===== src/rtl/vga_timing_pkg.sv =====
// vga_timing_pkg: shared 640x480 @ 60 Hz timing constants and the pixel
// coordinate type used by vga_sync and the downstream renderer stages.
//   VGA_H_* / VGA_V_*   : porch / sync / display widths and line/frame totals
//   VGA_*_SYNC_START/END: first and last coordinate of the active-low pulses
//   coord_t             : 10-bit unsigned pixel coordinate
package vga_timing_pkg;

  localparam int COORD_W = 10;
  typedef logic [COORD_W-1:0] coord_t;

  localparam int VGA_H_DISPLAY = 640;
  localparam int VGA_H_FRONT   = 16;
  localparam int VGA_H_SYNC    = 96;
  localparam int VGA_H_BACK    = 48;
  localparam int VGA_V_DISPLAY = 480;
  localparam int VGA_V_FRONT   = 10;
  localparam int VGA_V_SYNC    = 2;
  localparam int VGA_V_BACK    = 33;
  localparam int VGA_TICK_DIV  = 4;

  localparam int VGA_H_TOTAL = VGA_H_DISPLAY + VGA_H_FRONT + VGA_H_SYNC + VGA_H_BACK;
  localparam int VGA_V_TOTAL = VGA_V_DISPLAY + VGA_V_FRONT + VGA_V_SYNC + VGA_V_BACK;

  localparam int VGA_H_SYNC_START = VGA_H_DISPLAY + VGA_H_FRONT;
  localparam int VGA_H_SYNC_END   = VGA_H_SYNC_START + VGA_H_SYNC - 1;
  localparam int VGA_V_SYNC_START = VGA_V_DISPLAY + VGA_V_FRONT;
  localparam int VGA_V_SYNC_END   = VGA_V_SYNC_START + VGA_V_SYNC - 1;

endpackage


===== src/rtl/vga_sync_if.sv =====
// vga_sync_if: timing bundle from vga_sync to the renderer / VGA connector.
//   master: driven by vga_sync; slave: consumed downstream.
//   p_tick, pixel_x, pixel_y, video_on, hsync, vsync, frame_start,
//   frame_cnt (only when VGA_SYNC_FRAME_CNT_EN is defined).
interface vga_sync_if;
  import vga_timing_pkg::*;

  logic   p_tick;
  coord_t pixel_x;
  coord_t pixel_y;
  logic   video_on;
  logic   hsync;
  logic   vsync;
  logic   frame_start;
`ifdef VGA_SYNC_FRAME_CNT_EN
  logic [7:0] frame_cnt;

  modport master (output p_tick, pixel_x, pixel_y, video_on, hsync, vsync,
                         frame_start, frame_cnt);
  modport slave  (input  p_tick, pixel_x, pixel_y, video_on, hsync, vsync,
                         frame_start, frame_cnt);
`else
  modport master (output p_tick, pixel_x, pixel_y, video_on, hsync, vsync,
                         frame_start);
  modport slave  (input  p_tick, pixel_x, pixel_y, video_on, hsync, vsync,
                         frame_start);
`endif
endinterface


===== src/rtl/vga_sync_mod_counter.sv =====
// mod_counter: enabled modulo counter, 0..MAX then back to 0.
//   clk, reset (sync, active-high), en: advance this cycle
//   count: current value; wrap: en && count==MAX (the edge that returns to 0)
module mod_counter #(
  parameter int MAX   = 3,
  parameter int WIDTH = 2
) (
  input  logic             clk,
  input  logic             reset,
  input  logic             en,
  output logic [WIDTH-1:0] count,
  output logic             wrap
);

  assign wrap = en && (count == WIDTH'(MAX));

  // NOTE: registers use non-blocking assignments so every flop samples the
  // pre-edge values regardless of the order the always blocks are evaluated.
  always_ff @(posedge clk) begin
    if (reset)     count <= '0;
    else if (wrap) count <= '0;
    else if (en)   count <= count + WIDTH'(1);
  end

endmodule


===== src/rtl/vga_sync.sv =====
// vga_sync: 640x480 @ 60 Hz VGA timing from a 100 MHz clock.
//   clk   : system clock
//   reset : synchronous, active-high
//   vga   : vga_sync_if.master -- p_tick, pixel_x/pixel_y, video_on,
//           active-low hsync/vsync, frame_start, optional frame_cnt
// Build option: define VGA_SYNC_FRAME_CNT_EN to add the 8-bit frame counter.
// Timing parameters must give H_TOTAL, V_TOTAL <= 1024 (10-bit counters).
module vga_sync
  import vga_timing_pkg::*;
#(
  parameter int H_DISPLAY = VGA_H_DISPLAY,
  parameter int H_FRONT   = VGA_H_FRONT,
  parameter int H_SYNC    = VGA_H_SYNC,
  parameter int H_BACK    = VGA_H_BACK,
  parameter int V_DISPLAY = VGA_V_DISPLAY,
  parameter int V_FRONT   = VGA_V_FRONT,
  parameter int V_SYNC    = VGA_V_SYNC,
  parameter int V_BACK    = VGA_V_BACK,
  parameter int TICK_DIV  = VGA_TICK_DIV
) (
  input  logic              clk,
  input  logic              reset,
  vga_sync_if.master        vga
);

  localparam int H_TOTAL = H_DISPLAY + H_FRONT + H_SYNC + H_BACK;
  localparam int V_TOTAL = V_DISPLAY + V_FRONT + V_SYNC + V_BACK;
  localparam int DIV_W   = (TICK_DIV > 1) ? $clog2(TICK_DIV) : 1;

  localparam coord_t H_VIS    = coord_t'(H_DISPLAY);
  localparam coord_t V_VIS    = coord_t'(V_DISPLAY);
  localparam coord_t HS_START = coord_t'(H_DISPLAY + H_FRONT);
  localparam coord_t HS_END   = coord_t'(H_DISPLAY + H_FRONT + H_SYNC - 1);
  localparam coord_t VS_START = coord_t'(V_DISPLAY + V_FRONT);
  localparam coord_t VS_END   = coord_t'(V_DISPLAY + V_FRONT + V_SYNC - 1);
  localparam logic [DIV_W-1:0] DIV_LAST = DIV_W'(TICK_DIV - 1);

  logic [DIV_W-1:0] div, div_next;
  logic             div_wrap;
  coord_t           h_cnt, v_cnt, h_next, v_next;
  logic             h_wrap, v_wrap;
  logic             p_tick_q, hsync_q, vsync_q, video_on_q;

  mod_counter #(.MAX(TICK_DIV - 1), .WIDTH(DIV_W)) u_div (
    .clk(clk), .reset(reset), .en(1'b1), .count(div), .wrap(div_wrap)
  );

  mod_counter #(.MAX(H_TOTAL - 1), .WIDTH(COORD_W)) u_h (
    .clk(clk), .reset(reset), .en(p_tick_q), .count(h_cnt), .wrap(h_wrap)
  );

  // V steps only on the tick that ends a line.
  mod_counter #(.MAX(V_TOTAL - 1), .WIDTH(COORD_W)) u_v (
    .clk(clk), .reset(reset), .en(h_wrap), .count(v_cnt), .wrap(v_wrap)
  );

  // Values the counters will hold after this edge; the registered outputs
  // are decoded from these so they line up with pixel_x/pixel_y exactly.
  // NOTE: each always_comb output gets a default first so no path can
  // leave it unassigned and infer a latch.
  always_comb begin
    div_next = div + DIV_W'(1);
    if (div_wrap) div_next = '0;

    h_next = h_cnt;
    if (h_wrap)        h_next = '0;
    else if (p_tick_q) h_next = h_cnt + coord_t'(1);

    v_next = v_cnt;
    if (v_wrap)      v_next = '0;
    else if (h_wrap) v_next = v_cnt + coord_t'(1);
  end

  always_ff @(posedge clk) begin
    if (reset) begin
      p_tick_q   <= 1'b0;
      hsync_q    <= 1'b1;
      vsync_q    <= 1'b1;
      video_on_q <= 1'b1;
    end else begin
      p_tick_q   <= (div_next == DIV_LAST);
      hsync_q    <= !((h_next >= HS_START) && (h_next <= HS_END));
      vsync_q    <= !((v_next >= VS_START) && (v_next <= VS_END));
      video_on_q <= (h_next < H_VIS) && (v_next < V_VIS);
    end
  end

  assign vga.p_tick      = p_tick_q;
  assign vga.pixel_x     = h_cnt;
  assign vga.pixel_y     = v_cnt;
  assign vga.hsync       = hsync_q;
  assign vga.vsync       = vsync_q;
  assign vga.video_on    = video_on_q;
  // v_wrap is exactly p_tick at (H_TOTAL-1, V_TOTAL-1).
  assign vga.frame_start = v_wrap;

`ifdef VGA_SYNC_FRAME_CNT_EN
  logic [7:0] frame_cnt_q;
  logic       frame_cnt_wrap;

  mod_counter #(.MAX(255), .WIDTH(8)) u_frame (
    .clk(clk), .reset(reset), .en(v_wrap), .count(frame_cnt_q),
    .wrap(frame_cnt_wrap)
  );

  assign vga.frame_cnt = frame_cnt_q;
`endif

endmodule


===== src/flat_wrapper.sv =====
// flat-port wrapper written by rule: the top's interface ports become plain ports
module vga_sync_flat import vga_timing_pkg::*;
#(
  parameter int H_DISPLAY = VGA_H_DISPLAY,
  parameter int H_FRONT   = VGA_H_FRONT,
  parameter int H_SYNC    = VGA_H_SYNC,
  parameter int H_BACK    = VGA_H_BACK,
  parameter int V_DISPLAY = VGA_V_DISPLAY,
  parameter int V_FRONT   = VGA_V_FRONT,
  parameter int V_SYNC    = VGA_V_SYNC,
  parameter int V_BACK    = VGA_V_BACK,
  parameter int TICK_DIV  = VGA_TICK_DIV
)
  (clk, reset, vga_p_tick, vga_pixel_x, vga_pixel_y, vga_video_on, vga_hsync, vga_vsync, vga_frame_start);
  vga_sync_if vga_i ();
  input  logic clk;
  input  logic reset;
  output wire logic [$bits(vga_i.p_tick)-1:0] vga_p_tick;
  output wire logic [$bits(vga_i.pixel_x)-1:0] vga_pixel_x;
  output wire logic [$bits(vga_i.pixel_y)-1:0] vga_pixel_y;
  output wire logic [$bits(vga_i.video_on)-1:0] vga_video_on;
  output wire logic [$bits(vga_i.hsync)-1:0] vga_hsync;
  output wire logic [$bits(vga_i.vsync)-1:0] vga_vsync;
  output wire logic [$bits(vga_i.frame_start)-1:0] vga_frame_start;
  assign vga_p_tick = vga_i.p_tick;
  assign vga_pixel_x = vga_i.pixel_x;
  assign vga_pixel_y = vga_i.pixel_y;
  assign vga_video_on = vga_i.video_on;
  assign vga_hsync = vga_i.hsync;
  assign vga_vsync = vga_i.vsync;
  assign vga_frame_start = vga_i.frame_start;
  vga_sync #(.H_DISPLAY(H_DISPLAY), .H_FRONT(H_FRONT), .H_SYNC(H_SYNC), .H_BACK(H_BACK), .V_DISPLAY(V_DISPLAY), .V_FRONT(V_FRONT), .V_SYNC(V_SYNC), .V_BACK(V_BACK), .TICK_DIV(TICK_DIV)) u_core (.clk(clk), .reset(reset), .vga(vga_i));
endmodule

===== config.mk =====
export PLATFORM = ihp-sg13g2
export DESIGN_NAME = vga_sync_flat
export DESIGN_NICKNAME = d
export VERILOG_FILES = /design/src/rtl/vga_timing_pkg.sv /design/src/rtl/vga_sync_if.sv /design/src/rtl/vga_sync_mod_counter.sv /design/src/rtl/vga_sync.sv /design/src/flat_wrapper.sv
export SDC_FILE = /design/constraint.sdc
export NUM_CORES = 1
export LEC_CHECK = 0
export ABC_AREA = 1
export BUFFER_PORTS_ARGS = -buffer_cell sg13g2_buf_1
export CORE_UTILIZATION = 42
export DETAILED_ROUTE_END_ITERATION = 6
export PLACE_DENSITY_LB_ADDON = 0.3
export SLEW_MARGIN = 20
export SYNTH_ARGS = -nofsm -noshare
export SYNTH_HDL_FRONTEND = slang
export SYNTH_SLANG_ARGS = --single-unit

===== constraint.sdc =====
create_clock -name clk -period 3 [get_ports clk]
set_clock_uncertainty 0.1 [all_clocks]
set_input_delay 0.45 -clock clk [delete_from_list [all_inputs] [get_ports clk]]
set_output_delay 0.45 -clock clk [all_outputs]
set_load 0.05 [all_outputs]

==> reports/qor.txt <==
DR WL Metal3: 1.75 mm
post-CTS sizing: 0
Root Buffer: buf_4
Fin Setup TNS: 0 ns
sw frac: 0.136
clock buffer depth: 2
Max Transition Viols Final: 0
startpoint type of the worst setup path: flop
relative slew slack: 0.907
commonest non-fill, non-tap cell in the layout: nor2_1
Worst-Skew Late Latency: 0.20 ns
DR vias: 1,097
max cap viols: 0
Antenna diodes: 0
pins over their fanout limit: 0
core box area: 5340 um^2
Ys Warns: 1
fin crit share: 0.699
worst r2r src: u_core.vga.p_tick$_SDFF_PP0_
Hold Vio Cnt, Final: 0
Die Span X: 110 um
post-synthesis register bit count: 26
worst hold path type: flop to flop
CP arrival: 1.55 ns
simple-gate share of the synthesized area: 0.355
internal power: 0.531 mW
worst vdd ir: 1.70 mV
CTS tree: built
Worst setup EP type: output port
Setup Buffers After CTS: 0
gp weighted congestion: 0.466
mux share of post-synthesis cell area: 0
commonest cells after routing, fill and taps aside: 30 x nor2_1, 28 x buf_1, 26 x dfrbpq_1, 26 x tiehi, 23 x inv_1
worst slew pin tran: 0.233 ns
critical path type: flop to output port
share of post-route cells with drive strength above 1: 0.0704
RSZ-0062 raised after global routing: false
Synth Cell Area: 2360 um^2
Die H: 110 um
switching pwr: 0.0835 mW
number of global-route vias before repair: 1,115
placed cell areas: 2720 um^2
total I/O pin count: 27
Iteration-0 DRC Markers: 35
Reg clk slew, reported paths: 0.05 ns
P_leak: 166 nW
drt total wl: 3.70 mm
sequential area share after synthesis: 0.540
Initial Utilization: 0.441
XOR/XNOR Fraction of Synth Area: 0.00615
pre-CTS setup slack: 1.10 ns
final std cells w/o fill: 213
Mapped Avg Cell Area: 15.2 um^2
Remaining DRCs: 0
Hold Worst Slack: 0.168 ns
total chip power: 0.615 mW
CP Capture Point: vga_frame_start
nets@finish: 215
Cells after DPL: 206
hold_buf cts: 0
final setup violating endpoints: 0
commonest register cell after synthesis: dfrbpq_1
highest net fanout along the worst path: 5
status: complete, no violations
Reg2Reg Depth: 10
part of the power in the clock network: 0.221
Clock Sinks: 26
fmax: 477 MHz
Netlist cell types: 25
full die area: 12,100 um^2
initial antenna violation count: 0
routed length per instance: 17.4 um
largest family of logic cells by synthesized area: simple AND/OR/NAND/NOR gates
Final ANT Viol Nets: 0
Tapcells: 0
post-synthesis compound-gate area fraction: 0.0346
min Tclk post-route: 2.10 ns
Register-to-Register Setup Slack: 1.24 ns
Flop pwr share: 0.757
via/cell ratio: 5.15
Setup WS post-layout: 0.903 ns
standard-cell rows: 19
layout filler cell count: 317
Area Growth Syn to Fin: 18.9%
Logic pwr share: 0.021
Metal2 wire length: 1.92 mm
HPWL Detailed: 3.04 mm
Setup crit start: u_core.vga.p_tick$_SDFF_PP0_
Total GRT Usage: 0.0471
CTS H-tree lvls: 2
largest net degree at the start of global routing: 9
P per Cell Area: 219 nW/um^2
Reg-to-Reg End: u_core.vga.video_on$_SDFF_PP1_
Metal4 Wirelength: 26 um
Required @ worst endpoint: 2.45 ns
final core occ: 0.525
Num CTS Buffers: 5
Post-Synthesis Cells: 155
Port Buffers: 26
cell area after layout: 2810 um^2
grt ovf: 0
first-pass GRT wire length: 6.24 mm
Hold Path Stages: 1
Initial DRT Pass Iterations: 4
[cells in the mapped netlist (2+ instances only)]
| master | n | area (um^2) |
|---|---|---|
| inv_1 | 21 | 114 |
| nor2_1 | 30 | 218 |
| nor3_2 | 4 | 65.3 |
| nor3_1 | 13 | 118 |
| nand2_1 | 12 | 87.1 |
| nor4_1 | 2 | 21.8 |
| nand4_1 | 5 | 54.4 |
| nand3_1 | 13 | 118 |
| o21ai_1 | 3 | 27.2 |
| nand2b_1 | 3 | 27.2 |
| a21oi_1 | 6 | 54.4 |
| dfrbpq_1 | 26 | 1270 |
| nor2b_2 | 2 | 25.4 |
| nor2b_1 | 2 | 18.1 |
| and2_1 | 3 | 27.2 |
[power groups by stage]
stage / clock network, mW / registers, mW / logic [mW]
global route: 0.155 / 0.465 / 0.0149
detailed placement: 0 / 0.472 / 0.0127
CTS: 0.143 / 0.466 / 0.0127
finish: 0.136 / 0.466 / 0.0130
global placement: 0 / 0.472 / 0.0130
floorplan: 0 / 0.474 / 0.00872
[state kept, by name (all words and copies together) (netlist names)]
name / count
u_core.u_div.count: 2
u_core.vga.p_tick: 1
u_core.vga.hsync: 1
u_core.u_v.count: 10
u_core.vga.vsync: 1
u_core.u_h.count: 10
u_core.vga.video_on: 1
[worst min path at each step]
stage	start	to	slack, ns
final	u_core.u_div.count[0]$_SDFF_PP0_	u_core.u_div.count[0]$_SDFF_PP0_	0.17
after global routing	u_core.u_div.count[0]$_SDFF_PP0_	u_core.u_div.count[0]$_SDFF_PP0_	0.18
after CTS	u_core.u_div.count[0]$_SDFF_PP0_	u_core.u_div.count[0]$_SDFF_PP0_	0.17
after detailed placement	u_core.u_div.count[0]$_SDFF_PP0_	u_core.u_div.count[0]$_SDFF_PP0_	0.16
after global placement	u_core.u_div.count[0]$_SDFF_PP0_	u_core.u_div.count[0]$_SDFF_PP0_	0.16
after floorplan	u_core.u_div.count[0]$_SDFF_PP0_	u_core.u_div.count[0]$_SDFF_PP0_	0.14
[final cells by class]
class                           count  area (um^2)  area share
Clock buffer                        5         72.6      0.0259
Clock inverter                      2         10.9     0.00388
Inverter                           22          122      0.0433
Multi-Input combinational cell    104          934       0.333
Sequential cell                    26         1270       0.454
Tie cell                           26          189      0.0673
Timing Repair Buffer               28          203      0.0724
[worst max-delay path: stages, from the launching register on]
cell,delay [ns]
dfrbpq_1,0.21
nand2_1,0.09
nor3_2,0.11
nand3_1,0.20
nor2_1,0.24
nand3b_1,0.21
inv_1,0.08
buf_1,0.21
[logic make-up (layout without fill, tap and decap cells)]
kind of cell / after synthesis / after routing
compound gates: 9 / 9
xor+xnor: 1 / 1
buf+inv: 24 / 57
flops: 26 / 26
other cells: 1 / 26
simple gates: 94 / 94
[per-layer routing]
metal,GRT usage,vias to the layer above,share of wire
Metal4,0,0,0.0070
Metal5,0,-,0
Metal3,0.0799,6,0.47
Metal1,-,618,-
Metal2,0.113,473,0.52
(Power assumes the default switching activity.)
